**config.mk**
```make
export PLATFORM = ihp-sg13g2
export DESIGN_NAME = bin_to_bcd_seq
export DESIGN_NICKNAME = d
export VERILOG_FILES = /design/src/rtl/bin_to_bcd_seq.sv
export SDC_FILE = /design/constraint.sdc
export NUM_CORES = 1
export LEC_CHECK = 0
export ABC_AREA = 1
export BUFFER_PORTS_ARGS = -buffer_cell sg13g2_buf_1
export CAP_MARGIN = 20
export CORE_MARGIN = 25
export CORE_UTILIZATION = 50
export CTS_CLUSTER_DIAMETER = 100
export DETAILED_ROUTE_END_ITERATION = 10
export GPL_TIMING_DRIVEN = 1
export HOLD_SLACK_MARGIN = 0.12
export PLACE_DENSITY = 0.72
export REMOVE_ABC_BUFFERS = 1
export SLEW_MARGIN = 20
export SYNTH_ARGS = -nofsm -noshare
export SYNTH_HDL_FRONTEND = slang
export SYNTH_SLANG_ARGS = --single-unit
```
**constraint.sdc**
```tcl
create_clock -name clk -period 4.7 [get_ports clk]
set_clock_uncertainty 0.2 [all_clocks]
set_input_delay 0.94 -clock clk [delete_from_list [all_inputs] [get_ports clk]]
set_output_delay 0.94 -clock clk [all_outputs]
set_load 0.01 [all_outputs]
```
**src/rtl/bin_to_bcd_seq.sv**
```systemverilog
//------------------------------------------------------------------------------
// Module      : bin_to_bcd_seq
// Description : Sequential double-dabble converter from a signed two's
//               complement operand to packed BCD digits. One shift per clock;
//               results are registered and held until the next conversion.
// Revision    : 1.0 - initial release
//------------------------------------------------------------------------------
// Ports
//   clk         in   1            system clock
//   reset       in   1            asynchronous, active-high reset
//   start       in   1            request conversion of value (sampled in IDLE)
//   value       in   BIN_WIDTH    signed operand
//   busy        out  1            conversion in progress
//   done        out  1            one-cycle pulse, results valid same cycle
//   digits_out  out  4*DIGITS     packed BCD, [3:0] = ones digit
//   negative    out  1            operand was negative
//   overflow    out  1            |value| >= 10^DIGITS (low digits still shown)
//   blank_mask  out  DIGITS       bit i set when digit i is a leading zero
//------------------------------------------------------------------------------
`timescale 1ns/1ps
`default_nettype none

module bin_to_bcd_seq #(
  parameter int BIN_WIDTH = 32,
  parameter int DIGITS    = 8
) (
  input  logic                  clk,
  input  logic                  reset,
  input  logic                  start,
  input  logic [BIN_WIDTH-1:0]  value,
  output logic                  busy,
  output logic                  done,
  output logic [4*DIGITS-1:0]   digits_out,
  output logic                  negative,
  output logic                  overflow,
  output logic [DIGITS-1:0]     blank_mask
);

  // Decimal digits needed to hold 2^BIN_WIDTH (log10(2) ~= 0.302).
  localparam int INT_DIGITS = (BIN_WIDTH * 302) / 1000 + 1;
  // Scratch must also be wide enough to present DIGITS output digits.
  localparam int SCR_DIGITS = (INT_DIGITS > DIGITS) ? INT_DIGITS : DIGITS;
  localparam int SCR_W      = 4 * SCR_DIGITS;
  localparam int CNT_W      = (BIN_WIDTH > 1) ? $clog2(BIN_WIDTH) : 1;

  localparam logic [CNT_W-1:0]  c_LAST_STEP = CNT_W'(BIN_WIDTH - 1);
  localparam logic [DIGITS-1:0] c_BLANK_RST = ~(DIGITS'(1));

  typedef enum logic [1:0] {
    S_IDLE   = 2'd0,
    S_SHIFT  = 2'd1,
    S_FINISH = 2'd2
  } state_t;

  state_t                r_state;
  state_t                w_state_nxt;

  logic [BIN_WIDTH-1:0]  r_mag;
  logic [SCR_W-1:0]      r_scratch;
  logic [CNT_W-1:0]      r_cnt;
  logic                  r_sign;

  logic                  r_busy;
  logic                  r_done;
  logic [4*DIGITS-1:0]   r_digits;
  logic                  r_neg;
  logic                  r_ovf;
  logic [DIGITS-1:0]     r_blank;

  logic [BIN_WIDTH-1:0]  w_mag_in;
  logic [SCR_W-1:0]      w_adj;
  logic                  w_ovf;
  logic                  w_allz;
  logic [DIGITS-1:0]     w_blank;

  // Negating the most negative value wraps to itself, which read as unsigned
  // is exactly its magnitude, so no special case is needed.
  assign w_mag_in = value[BIN_WIDTH-1] ? (-value) : value;

  //----------------------------------------------------------------------------
  // FSM state register
  //----------------------------------------------------------------------------
  always_ff @(posedge clk or posedge reset) begin
    if (reset) begin
      r_state <= S_IDLE;
    end else begin
      r_state <= w_state_nxt;
    end
  end

  //----------------------------------------------------------------------------
  // FSM next state
  //----------------------------------------------------------------------------
  always_comb begin
    w_state_nxt = r_state;
    case (r_state)
      S_IDLE:   if (start) w_state_nxt = S_SHIFT;
      S_SHIFT:  if (r_cnt == c_LAST_STEP) w_state_nxt = S_FINISH;
      S_FINISH: w_state_nxt = S_IDLE;
      default:  w_state_nxt = S_IDLE;
    endcase
  end

  //----------------------------------------------------------------------------
  // Double-dabble correction: any nibble >= 5 gets +3 before the shift so it
  // carries correctly into the next decimal digit.
  //----------------------------------------------------------------------------
  always_comb begin
    w_adj = r_scratch;
    for (int i = 0; i < SCR_DIGITS; i++) begin
      if (r_scratch[4*i +: 4] >= 4'd5) begin
        w_adj[4*i +: 4] = r_scratch[4*i +: 4] + 4'd3;
      end
    end
  end

  //----------------------------------------------------------------------------
  // Result decode from the finished scratch: overflow and leading-zero mask
  //----------------------------------------------------------------------------
  always_comb begin
    w_ovf = 1'b0;
    for (int i = DIGITS; i < SCR_DIGITS; i++) begin
      w_ovf = w_ovf | (|r_scratch[4*i +: 4]);
    end
  end

  // Walk down from the top digit; a digit is blank while everything above it
  // (and itself) is zero. The ones digit is never blanked.
  always_comb begin
    w_blank = '0;
    w_allz  = 1'b1;
    for (int i = DIGITS - 1; i >= 1; i--) begin
      w_allz     = w_allz & (r_scratch[4*i +: 4] == 4'd0);
      w_blank[i] = w_allz & ~w_ovf;
    end
  end

  //----------------------------------------------------------------------------
  // Datapath and output registers
  //----------------------------------------------------------------------------
  always_ff @(posedge clk or posedge reset) begin
    if (reset) begin
      r_mag     <= '0;
      r_scratch <= '0;
      r_cnt     <= '0;
      r_sign    <= 1'b0;
      r_busy    <= 1'b0;
      r_done    <= 1'b0;
      r_digits  <= '0;
      r_neg     <= 1'b0;
      r_ovf     <= 1'b0;
      r_blank   <= c_BLANK_RST;
    end else begin
      r_done <= 1'b0;
      case (r_state)
        S_IDLE: begin
          if (start) begin
            r_mag     <= w_mag_in;
            r_sign    <= value[BIN_WIDTH-1];
            r_scratch <= '0;
            r_cnt     <= '0;
            r_busy    <= 1'b1;
          end
        end
        S_SHIFT: begin
          // Top bit of the corrected scratch is always zero (scratch is sized
          // for the largest magnitude), so truncating it is safe.
          r_scratch <= SCR_W'({w_adj, r_mag[BIN_WIDTH-1]});
          r_mag     <= r_mag << 1;
          r_cnt     <= r_cnt + CNT_W'(1);
        end
        S_FINISH: begin
          r_digits <= r_scratch[4*DIGITS-1:0];
          r_neg    <= r_sign;
          r_ovf    <= w_ovf;
          r_blank  <= w_blank;
          r_done   <= 1'b1;
          r_busy   <= 1'b0;
        end
        default: begin
        end
      endcase
    end
  end

  assign busy       = r_busy;
  assign done       = r_done;
  assign digits_out = r_digits;
  assign negative   = r_neg;
  assign overflow   = r_ovf;
  assign blank_mask = r_blank;

endmodule

`default_nettype wire

```
Word level (Yosys, flattened, before mapping). Cells that the tools add are included.

Memories kept: 0. Output and inout port bits: 44. Memory bits (read-only): 0. Bits in latches: 0. Logic and storage cells: 92. Bits in writable memories: 0. Bits in registers: 123.

Reduce and logical (&&, ||, !) cells: 16. Div/mod/pow operators: 0. Order comparisons: 10. Shift operators: 0. $mul: 0. Multiplexer cells: 23. Eq/ne operators: 5. Bitwise logic cells: 15. $add $sub $neg: 12.

Operators by type and width (count): $pmux W40 S2 (1); $mux W32 (2); $pmux W32 S2 (1); $ge A4 B3 Y1 const B (10); $mux W40 (1); $add A4 B2 Y4 const B (9); $mux W4 (9); $neg A32 Y32 (1); $logic_not A4 Y1 (7); $and A1 B1 Y1 (13); $pmux W5 S2 (1); $reduce_and A2 Y1 (4); $reduce_or A4 Y1 (2); $add A5 B1 Y5 const B (1); $eq A5 B5 Y1 const B (1); $mux W5 (1); $mux W2 (2); $ne A2 B2 Y1 const B (2); $pmux W2 S2 (1); $reduce_bool A2 Y1 (2); $add A3 B2 Y3 const B (1); $mux W3 (1); $eq A2 B1 Y1 const B (1); $eq A2 B2 Y1 const B (1); other kinds (5) (6).

Longest topological paths before layout. Gate-level depths: netlist of the first run.

Word-level depth: 8. Mapped depth: 14. Mapped depth without buffers: 13.

Least setup slack after synthesis of the first run. No wires, ideal clock.

Path kind: input-to-reg. Start: in value[1]. End: reg r_mag[27]. Arrival: 2232 ps. Required time: 4373 ps. Slack: 2141 ps. Library setup time: 127 ps. Cell stages on the path: 13. Path through: nor2_2 nand4_1 nor3_2 nand4_1 nor3_2 nand3_1 buf_4 nor3_2 nand3_1 nand2_1 xnor2_1 nor2_1 o21ai_1.

Cells in the longest elaborated chain, start to end: 4.

Ends and longest elaborated chain: start: declaration (line 30) `input logic [BIN_WIDTH-1:0] value,`; $neg A32 Y32 (line 78) `assign w_mag_in = value[BIN_WIDTH-1] ? (-value) : value;`; $mux W32 (line 78); $mux W32 (line 157) `if (start) begin`; $pmux W32 S2 (line 155) `case (r_state)`; end signal: assignment (line 158) `r_mag <= w_mag_in;`; end signal: assignment (line 169) `r_mag <= r_mag << 1;`; end: declaration (line 58) `logic [BIN_WIDTH-1:0] r_mag;`.

No other way between the ends. The select of a mux whose other input is x is not followed. A chain may end at the register's enable or synchronous reset.

Final worst setup path of the first run.
Start: reg r_scratch[37]. End: reg r_blank[1], in the netlist blank_mask[1].

Cells in the longest elaborated chain, start to end: 4.

Ends and longest elaborated chain: start: declaration (line 59) `logic [SCR_W-1:0] r_scratch;`; start signal: assignment (line 168) `r_scratch <= SCR_W'({w_adj, r_mag[BIN_WIDTH-1]});`; $reduce_or A4 Y1 (line 123) `w_ovf = w_ovf | (|r_scratch[4*i +: 4]);`; $or A1 B1 Y1 (line 123); $not A1 Y1 (line 134) `w_blank[i] = w_allz & ~w_ovf;`; $and A1 B1 Y1 (line 134); end signal: assignment (line 152) `r_blank <= c_BLANK_RST;`; end signal: assignment (line 176) `r_blank <= w_blank;`; end: declaration (line 68) `logic [DIGITS-1:0] r_blank;`.

No other way between the ends.

==> results by group, run 1 <==
Floorplanning
  – Initial Utilization: 0.5103
  – Chip width: 199.9 um
  – Die height: 199.9 um
  – DIE AREA: 39940 sq um
  – CORE AREA: 22010 sq um
  – Site Rows: 39
  – Well Taps: 0
  – Io pins: 79

Clocking
  – Root Buffer: buf_8
  – Clock-pin slew on the worst setup and hold paths: 20 ps
  – Number of setup buffers added after CTS: 0
  – # H-tree levels: 5
  – # hold bufs at CTS: 74
  – Clk Latency, worst-skew pair: 370 ps
  – Post-CTS Resized: 0
  – CTS tree: done
  – Clk sinks: 123
  – Total CTS buffers: 49
  – Clk buf depth: 3

Critical path
  – Cells along the critical path: dlygate4sd3_1 > inv_1 > nand2_1 > nor2_1 > nand4_1 > nor3_1 > nand3_1 > nor3_1 > nand4_1 > nor3_1 > nand3_1 > nor4_1 > a21oi_1
  – Critical path depth in cells: 13
  – WP buf/inv: 2
  – Worst EP arrival: 2730 ps
  – CP endpoint kind: register
  – Crit path top cell by count: nor3_1
  – Reg2Reg Depth: 13
  – Crit Path Class: reg -> reg
  – CP max-delay cell: dlygate4sd3_1
  – Req. time, crit path: 4750 ps
  – Largest delay share family, worst path: simple AND/OR/NAND/NOR gates
  – Max incr delay on CP: 380 ps
  – Critical-path maximum fanout: 3
  – Critical Path Start Type: register

Power
  – PwrDens: 341.9 nW/um^2
  – Worst vdd ir: 4.764 mV
  – Seq pwr share: 0.422
  – Comb pwr share: 0.298
  – Net Sw Frac: 0.2655
  – Net Sw Power: 0.001339 W
  – Pint: 0.003702 W
  – Clock power frac: 0.280
  – Pleak: 570.4 nW

Synth
  – Number of synthesized register bits: 123
  – Most frequent cell after synthesis: o21ai_1
  – Synth top cells by count: o21ai_1 (129), dfrbpq_1 (123), inv_1 (110)
  – Most used DFF post-synth: dfrbpq_1
  – Synth Area per Inst: 14.74 sq um
  – Post-synthesis cell count: 762
  – Yosys top cell by area: dfrbpq_1
  – Distinct cell type count after synthesis: 26
  – Largest cells by area after synthesis: dfrbpq_1 (54%), o21ai_1 (10%), nand2_1 (6.5%), a21oi_1 (6.3%), nor2_1 (5.4%)
  – Post-synth top area share: 0.5366
  – Syn. warnings: 1
  – Synthesized area: 11230 sq um
  – Post-synthesis sequential area ratio: 0.5366

STA
  – F_max: 373.3 MHz
  – Final setup TNS: 0 ps
  – Min cycle time layout: 2679 ps
  – Least-Margin Pin Slew: 339.0 ps
  – Final Max Tran Viols: 0
  – Worst slew margin relative to its limit: 0.8648
  – Fin crit share: 0.5699
  – Max-fanout violation count: 1
  – RSZ-0062 raised after global routing: no
  – Final Hold Viols: 0
  – Hold Slack: 115.2 ps
  – Fin worst setup slack: 2021 ps
  – Setup violations, final: 0

Worst hold path
  – Hold/Removal Path Class: reg -> reg
  – Hold Crit Depth: 2

Flow run
  – Max Cap Viol: 0

Placed design
  – Dpl hpwl: 16430 um
  – Worst slack, placed: 1660 ps
  – Port buffer count: 77
  – Placer Congestion: 0.5204
  – Post-placement cell count: 870
  – Dpl cell area: 11990 sq um

Detailed routing
  – Routed Antenna Nets: 0
  – Metal3 Routed Length: 9578 um
  – Average wire per standard cell: 23.07 um
  – DR iter-0 viols: 369
  – Vias: 5893
  – DRC: 0
  – Metal2 WL: 12680 um
  – Iteration count of the initial detailed-routing pass: 4
  – WL Metal4: 788 um
  – WL final: 23050 um
  – Vias per cell: 5.899

Status
  – Violated checks: fanout limit
  – Status: complete, but fails checks

Cells and area
  – NumNets Final: 1031
  – Antenna cells: 0
  – Post-Layout Cell Count: 999
  – Synthesis-to-layout area growth: 31.30%
  – Share of post-route cells with drive strength above 1: 0.05506
  – Design area: 14740 sq um

GRT
  – Vias in the first global route: 5920
  – GRT Util Overall: 0.07865
  – Total grt overflow: 0
  – First-pass GRT wire length: 37120 um
  – Initial antenna violation count: 0
  – Largest net degree at the start of global routing: 17
-- layout by cell type, fill, tap and decap left out, drive strengths merged, types with 2 or more instances in the layout --
master       instances
a22oi               11
inv                115
nor2b                2
dlygate4sd3         75
nor2                84
o21ai              129
nand2b               7
dfrbpq             123
nand2              103
nand4                8
buf                193
a21oi               78
xnor2                9
nand3               34
nor3                 9
xor2                 3
a21o                12
-- flip-flops by register name, indices dropped and copies added (netlist names) --
signal and count:
r_scratch 40, r_sign 1, r_cnt 5, negative 1, blank_mask 7, digits_out 32, r_mag 32, busy 1
done 1, r_state 2, overflow 1
-- power by group through the flow --
stage	clock network [W]	registers (W)	logic, W
2_1_floorplan	0	0.00217	0.000706
3_3_place_gp	0	0.00214	0.00111
3_5_place_dp	0	0.00215	0.00114
4_1_cts	0.00142	0.00212	0.00150
5_1_grt	0.00148	0.00216	0.00168
6_report	0.00141	0.00213	0.00150
-- stage by stage --
| stage | util | total power, W |
|---|---|---|
| after global placement | 0.5447 | 0.003248 |
| final | 0.6700 | 0.005041 |
| after floorplan | - | 0.002875 |
| after detailed placement | 0.5447 | 0.003293 |
| after CTS | 0.6692 | 0.005038 |
| after global routing | 0.6700 | 0.005317 |
-- cell families after synthesis --
kind of cell              share of synthesized area
xor gates and xnor gates                    0.01551
and+or+nand+nor                              0.1753
muxes                                      0.001616
other                                     0.0006463
DFF                                          0.5366
AOI/OAI and AO/OA                            0.1914
buffers and inverters                       0.07885
-- final cells by class --
type / instances / area [sq um]
Clock buffer: 49 / 1504
Clock inverter: 5 / 27.22
Fill cell: 1056 / 7263
Inverter: 110 / 598.8
Multi-Input combinational cell: 492 / 4311
Sequential cell: 123 / 6026
Tie cell: 1 / 7.258
Timing Repair Buffer: 219 / 2270
-- routing by layer --
metal / global-route usage / vias to the layer above / part of all wire
Metal1: - / 3065 / -
Metal2: 0.2073 / 2651 / 0.55
Metal3: 0.1169 / 177 / 0.42
Metal4: 0.0003360 / 0 / 0.034
Metal5: 0 / - / 0
-- worst paths after layout --
path	slack [ps]	from	to
worst max-delay path	2020	r_scratch[37]	blank_mask[1]
worst min-delay path	120	digits_out[3]	digits_out[3]
worst max register to register	2020	r_scratch[37]	blank_mask[1]
worst min register to register	120	digits_out[3]	digits_out[3]
max in group asynchronous	2540	reset	blank_mask[6]
min in group asynchronous	740	reset	r_mag[21]
-- worst register-to-register path: stages (launching register included) --
cell and delay [ps]:
dfrbpq_1 170, dlygate4sd3_1 380, inv_1 50, nand2_1 80
nor2_1 100, nand4_1 220, nor3_1 210, nand3_1 170
nor3_1 170, nand4_1 250, nor3_1 210, nand3_1 170
nor4_1 140, a21oi_1 60
Power figures use the tool's default switching activity.
==> run 2, diff against run 1 <==
- clock period: 4.7 -> 2.73 ns (I/O delays scaled with it)
==> run 2 against run 1 <==
  * Sequential power up 72%
  * Cell count is 0.40% higher
  * Cell area is 0.22% higher
  * Maximum frequency grew 16%
  * Highest routed layer unchanged
  * Setup slack got worse by 1600 ps
  * Clock-buffer cell count is the same
  * The run still ends with fanout limit unresolved
  * Critical endpoint unchanged
==> results by group, run 2 (synthesized netlist as in run 1, its figures left out) <==
Detailed routing
  – Average wire per standard cell: 22.74 um (-1.4%)
  – DR iter-0 viols: 361 (-2.2%)
  – Iteration count of the initial detailed-routing pass: 4 (unchanged)
  – WL final: 22810 um (-1.0%)
  – DRC: 0 (unchanged)
  – Vias: 5934 (+0.70%)
  – Routed Antenna Nets: 0 (unchanged)
  – Vias per cell: 5.916 (+0.29%)

Critical path
  – Max incr delay on CP: 210 ps (-170 ps)
  – CP endpoint: blank_mask[1]
  – WP buf/inv: 1 (-1)
  – Crit path top cell by count: nor3_1
  – CP max-delay cell: nand4_1
  – Crit Path Class: reg -> reg
  – Req. time, crit path: 2770 ps (-1980 ps)
  – CP endpoint kind: register
  – Reg2Reg Depth: 12 (-1)
  – Critical Path Start Type: register
  – Largest delay share family, worst path: simple AND/OR/NAND/NOR gates
  – Worst EP arrival: 2340 ps (-390 ps)
  – Critical path depth in cells: 12 (-1)
  – Critical-path maximum fanout: 3 (unchanged)
  – Critical R2R Capture: blank_mask[1]
  – Reg2Reg Setup Slack: 420 ps (-1600 ps)
  – Cells along the critical path: inv_1 > nand2_1 > nor2_1 > nand4_1 > nor3_1 > nand3_1 > nor3_1 > nand4_1 > nor3_1 > nand3_1 > nor4_1 > a21oi_1
  – Worst r2r src: r_scratch[36]
  – Launch point of the worst path: r_scratch[36]

Worst hold path
  – Hold/Removal Path Class: reg -> reg
  – Hold Crit Depth: 2 (unchanged)

Cells and area
  – Most common library cell in the layout ignoring fill and taps: buf_1
  – Antenna cells: 0 (unchanged)
  – Share of post-route cells with drive strength above 1: 0.05683 (+0.001774)
  – Design area: 14780 sq um (+0.22%)
  – Post-Layout Cell Count: 1003 (+0.40%)
  – Fill cell count: 1027 (-2.7%)
  – Synthesis-to-layout area growth: 31.59%
  – Most frequent cells in the layout: buf_1 (146), o21ai_1 (129), dfrbpq_1 (123)
  – Final Util: 0.6714 (+0.001484)
  – Largest register FFs: 40 (unchanged)
  – Reg with most FFs: r_scratch
  – NumNets Final: 1035 (+0.39%)

GRT
  – Initial antenna violation count: 0 (unchanged)
  – Total grt overflow: 0 (unchanged)
  – Largest net degree at the start of global routing: 17 (unchanged)
  – First-pass GRT wire length: 36640 um (-1.3%)
  – GRT Util Overall: 0.07742 (-0.001231)
  – Vias in the first global route: 5880 (-0.68%)

Placed design
  – Port buffer count: 77 (unchanged)
  – Worst slack, placed: 87.52 ps (-1572 ps)
  – Dpl hpwl: 16430 um (about the same)
  – Placer Congestion: 0.5143 (-1.2%)
  – Post-placement cell count: 874 (+0.46%)
  – Dpl cell area: 12020 sq um (+0.27%)

Clocking
  – Total CTS buffers: 49 (unchanged)
  – Root Buffer: buf_8
  – Clock-pin slew on the worst setup and hold paths: 20 ps (about the same)
  – # H-tree levels: 5 (unchanged)
  – CTS tree: done
  – Clk sinks: 123 (unchanged)
  – Clk buf depth: 3 (unchanged)
  – Clk Latency, worst-skew pair: 370 ps (about the same)

Status
  – Status: complete, but fails checks
  – Violated checks: fanout limit

STA
  – Setup violations, final: 0 (unchanged)
  – Fin worst setup slack: 422.7 ps (-1599 ps)
  – Final Hold Viols: 0 (unchanged)
  – Worst slew margin relative to its limit: 0.8743 (+0.009521)
  – RSZ-0062 raised after global routing: no
  – Final Max Tran Viols: 0 (unchanged)
  – Min cycle time layout: 2307 ps (-371.4 ps)
  – Max-fanout violation count: 1 (unchanged)
  – Fin crit share: 0.8452 (+0.2752)
  – Hold Slack: 110.0 ps (-5.149 ps)
  – F_max: 433.4 MHz (+16%)
  – Least-Margin Pin Slew: 315.2 ps (-23.87 ps)

Floorplanning
  – Die height: 199.9 um (unchanged)
  – CORE AREA: 22010 sq um (unchanged)
  – Initial Utilization: 0.5103 (unchanged)
  – Well Taps: 0 (unchanged)
  – Io pins: 79 (unchanged)
  – Chip width: 199.9 um (unchanged)
  – Site Rows: 39 (unchanged)
  – DIE AREA: 39940 sq um (unchanged)

Flow run
  – Max Cap Viol: 0 (unchanged)

Power
  – Worst vdd ir: 7.004 mV (+47%)
  – PwrDens: 586.9 nW/um^2 (+72%)
  – Pleak: 576.2 nW (+1.0%)
## run 2: changes by cell type in the layout (fill, tap and decap cells not counted), sizes merged
cell,delta
buf,+4
## run 2: area by class of cell
cell class                 instances  area [sq um]  area share
multi-input combinational        492          4311      0.2917
inverter                         110         598.8     0.04052
tie                                1         7.258   0.0004912
clock inverter                     5         27.22    0.001842
clock buffer                      49          1504      0.1018
sequential                       123          6026      0.4078
timing repair buffer             223          2302      0.1558
## run 2: worst min path at each step
| stage | from | endpoint | slack [ps] |
|---|---|---|---|
| 2_1_floorplan | r_cnt[2] | r_cnt[2] | 60 |
| 3_3_place_gp | r_cnt[2] | r_cnt[2] | 70 |
| 3_5_place_dp | r_scratch[6] | r_scratch[6] | 80 |
| 4_1_cts | digits_out[4] | digits_out[4] | 120 |
| 5_1_grt | r_mag[27] | r_mag[27] | 140 |
| 6_report | r_mag[27] | r_mag[27] | 110 |
## run 2: stage by stage
step	total power, W	setup TNS (ps)
floorplan	0.004949	-134050
global placement	0.005592	0
detailed placement	0.005669	0
CTS	0.008689	0
global route	0.009143	0
finish	0.008672	0
## run 2: routing by layer
layer / global-route usage / routed length (um) / vias to the layer above
Metal4: 0 / 683 / 0
Metal5: 0 / 0 / -
Metal3: 0.1173 / 9726 / 148
Metal2: 0.2016 / 12400 / 2707
Metal1: - / - / 3079
## run 2: tightest hold or removal path, delay by kind of cell (launching register included)
family           cells  cell delay (ps)
flip-flops           1              180
AO/OA/AOI/OAI        1               50
AND/OR/NAND/NOR      1               40
## run 2: report_power, final
part	switching (W)	internal (W)
registers	0.000198	0.00347
logic	0.00141	0.00118
clock network	0.000682	0.00174
total	0.00229	0.00638
## run 2: repair_timing
item,4_1_cts,5_1_grt
resized for setup,0,0
endpoints found under the hold margin,74,0
setup buffers,0,0
hold buffers,75,0
==> run 3, diff against run 2 <==
- clock period: 2.73 -> 2.35 ns (I/O delays scaled with it)
==> run 3 against run 2 <==
  * The run still ends with fanout limit unresolved
  * Setup slack lost 210 ps
  * Combinational power grew 15%
  * Die area unchanged
  * Maximum frequency grew 7.9%
  * Cell count grew 0.50%
  * First-iteration DRC count up 2.5%
  * Total power increased by 16%
  * Sequential power grew 16%
  * Utilization grew 0.082 points
  * Critical path type unchanged
==> results by group, run 3 (synthesized netlist as in run 1, its figures left out) <==
Status
  – Status: complete, but fails checks
  – Violated checks: fanout limit

STA
  – Max-fanout violation count: 1 (unchanged)
  – Final Hold Viols: 0 (unchanged)
  – Min cycle time layout: 2139 ps (-168.8 ps)
  – Setup violations, final: 0 (unchanged)
  – Final Max Tran Viols: 0 (unchanged)
  – Least-Margin Pin Slew: 251.0 ps (-64.17 ps)
  – F_max: 467.6 MHz (+7.9%)
  – RSZ-0062 raised after global routing: no
  – Fin crit share: 0.9100 (+0.06483)
  – Worst slew margin relative to its limit: 0.8999 (+0.02559)

Detailed routing
  – DR iter-0 viols: 370 (+2.5%)
  – Metal2 WL: 13030 um (+5.1%)
  – Vias: 6008 (+1.2%)
  – Iteration count of the initial detailed-routing pass: 4 (unchanged)
  – DRC: 0 (unchanged)
  – WL Metal4: 778 um (+14%)
  – Average wire per standard cell: 23.30 um (+2.5%)
  – Routed Antenna Nets: 0 (unchanged)
  – Vias per cell: 5.960 (+0.74%)
  – Metal3 Routed Length: 9681 um (-0.46%)
  – WL final: 23490 um (+3.0%)

Critical path
  – CP endpoint kind: register
  – Reg2Reg Depth: 12 (unchanged)
  – Critical Path Start Type: register
  – Req. time, crit path: 2390 ps (-380 ps)
  – Critical-path maximum fanout: 3 (unchanged)
  – Crit Path Class: reg -> reg
  – Worst EP arrival: 2180 ps (-160 ps)

Clocking
  – Clock-pin slew on the worst setup and hold paths: 20 ps (about the same)
  – Clk sinks: 123 (unchanged)
  – CTS tree: done
  – Number of setup buffers added after CTS: 0 (unchanged)
  – Clk Latency, worst-skew pair: 370 ps (about the same)
  – Root Buffer: buf_8
  – Clk buf depth: 3 (unchanged)
  – Total CTS buffers: 49 (unchanged)
  – # H-tree levels: 5 (unchanged)

Placed design
  – Placer Congestion: 0.5167 (+0.47%)
  – Dpl hpwl: 16600 um (+1.1%)
  – Port buffer count: 77 (unchanged)

Floorplanning
  – CORE AREA: 22010 sq um (unchanged)
  – DIE AREA: 39940 sq um (unchanged)
  – Initial Utilization: 0.5103 (unchanged)
  – Die height: 199.9 um (unchanged)
  – Well Taps: 0 (unchanged)
  – Site Rows: 39 (unchanged)
  – Chip width: 199.9 um (unchanged)
  – Io pins: 79 (unchanged)

Power
  – Pwr Total: 0.01007 W (+16%)
  – Worst vdd ir: 7.904 mV (+13%)
  – PwrDens: 680.7 nW/um^2 (+16%)
  – Pleak: 567.3 nW (-1.5%)

Cells and area
  – Synthesis-to-layout area growth: 31.75%
  – Fill cell count: 1054 (+2.6%)
  – Final Util: 0.6723 (+0.0008240)
  – Largest register FFs: 40 (unchanged)
  – Multi-input logic area: 4318 sq um (+0.17%)
  – Antenna cells: 0 (unchanged)
  – Register area: 6026 sq um (unchanged)
  – NumNets Final: 1040 (+0.48%)
  – Share of post-route cells with drive strength above 1: 0.06052 (+0.003686)
  – Most common library cell in the layout ignoring fill and taps: buf_1
  – Reg with most FFs: r_scratch
  – Most frequent cells in the layout: buf_1 (152), o21ai_1 (129), dfrbpq_1 (123)

GRT
  – GRT Util Overall: 0.08047 (+0.003053)
  – Initial antenna violation count: 0 (unchanged)
  – First-pass GRT wire length: 37770 um (+3.1%)
  – Largest net degree at the start of global routing: 17 (unchanged)
  – Vias in the first global route: 6101 (+3.8%)
  – Total grt overflow: 0 (unchanged)

Worst hold path
  – Hold Crit Depth: 2 (unchanged)
  – Hold/Removal Path Class: reg -> reg

Flow run
  – Max Cap Viol: 0 (unchanged)
## run 3: changes by cell type in the layout (fill, tap and decap cells not counted)
cell | previous run | this run
buf_1 | 146 | 152
nor3_2 | 3 | 4
buf_2 | 2 | 4
nor3_1 | 6 | 5
buf_4 | 0 | 1
dlygate4sd3_1 | 75 | 71
## run 3: area by class of cell
type                            instances  share of cell area
Sequential cell                       123              0.4073
Multi-Input combinational cell        492              0.2919
Timing Repair Buffer                  228              0.1564
Clock buffer                           49              0.1017
Inverter                              110             0.04047
Clock inverter                          5            0.001840
Tie cell                                1           0.0004906
## run 3: routing by layer
layer | vias up | part of all wire | GRT usage
Metal5 | - | 0 | 0
Metal4 | 0 | 0.033 | 0.002128
Metal3 | 147 | 0.41 | 0.1193
Metal2 | 2772 | 0.55 | 0.2108
Metal1 | 3089 | - | -
## run 3: what timing repair did
action,CTS,global route
hold endpoints to repair,69,2
hold buffers,69,2
resized for setup,0,1
endpoints found under the setup margin,0,1
## run 3: final timing paths
check                                  to           start  slack, ps
max in group asynchronous        r_mag[5]           reset       1160
min reg2reg                digits_out[29]  digits_out[29]        110
max                         blank_mask[1]   r_scratch[36]        210
min in group asynchronous   r_scratch[37]           reset        370
min                        digits_out[29]  digits_out[29]        110
max reg2reg                 blank_mask[1]   r_scratch[36]        210
## run 3: worst max-delay path, stage by stage (launching register included)
cell      delay [ps]
dfrbpq_1         170
inv_1             70
nand2_1          100
nor2_1           100
nand4_1          180
nor3_1           190
nand3_1          170
nor3_1           160
nand4_1          220
nor3_2           140
nand3_1          140
nor4_1           130
a21oi_1           60
## run 3: power by group
part	internal (W)	switching, W	total, W
logic	0.00134	0.00165	0.00299
clock network	0.00202	0.000798	0.00282
registers	0.00403	0.000233	0.00426
total	0.00739	0.00268	0.0101
## run 3: per-stage QoR
step | std cells | hold WS [ps] | TNS [ps] | instance area, sq um | setup WS [ps]
6_report | 1008 | 113.6 | 0 | 14790 | 211.5
3_5_place_dp | 883 | 82.30 | 0 | 12100 | 57.01
3_3_place_gp | 883 | 77.35 | 0 | 12100 | 108.8
4_1_cts | 1006 | 120.2 | 0 | 14750 | 158.9
2_1_floorplan | 726 | 64.55 | -203880 | 10940 | -2138
5_1_grt | 1008 | 122.2 | 0 | 14790 | 51.76
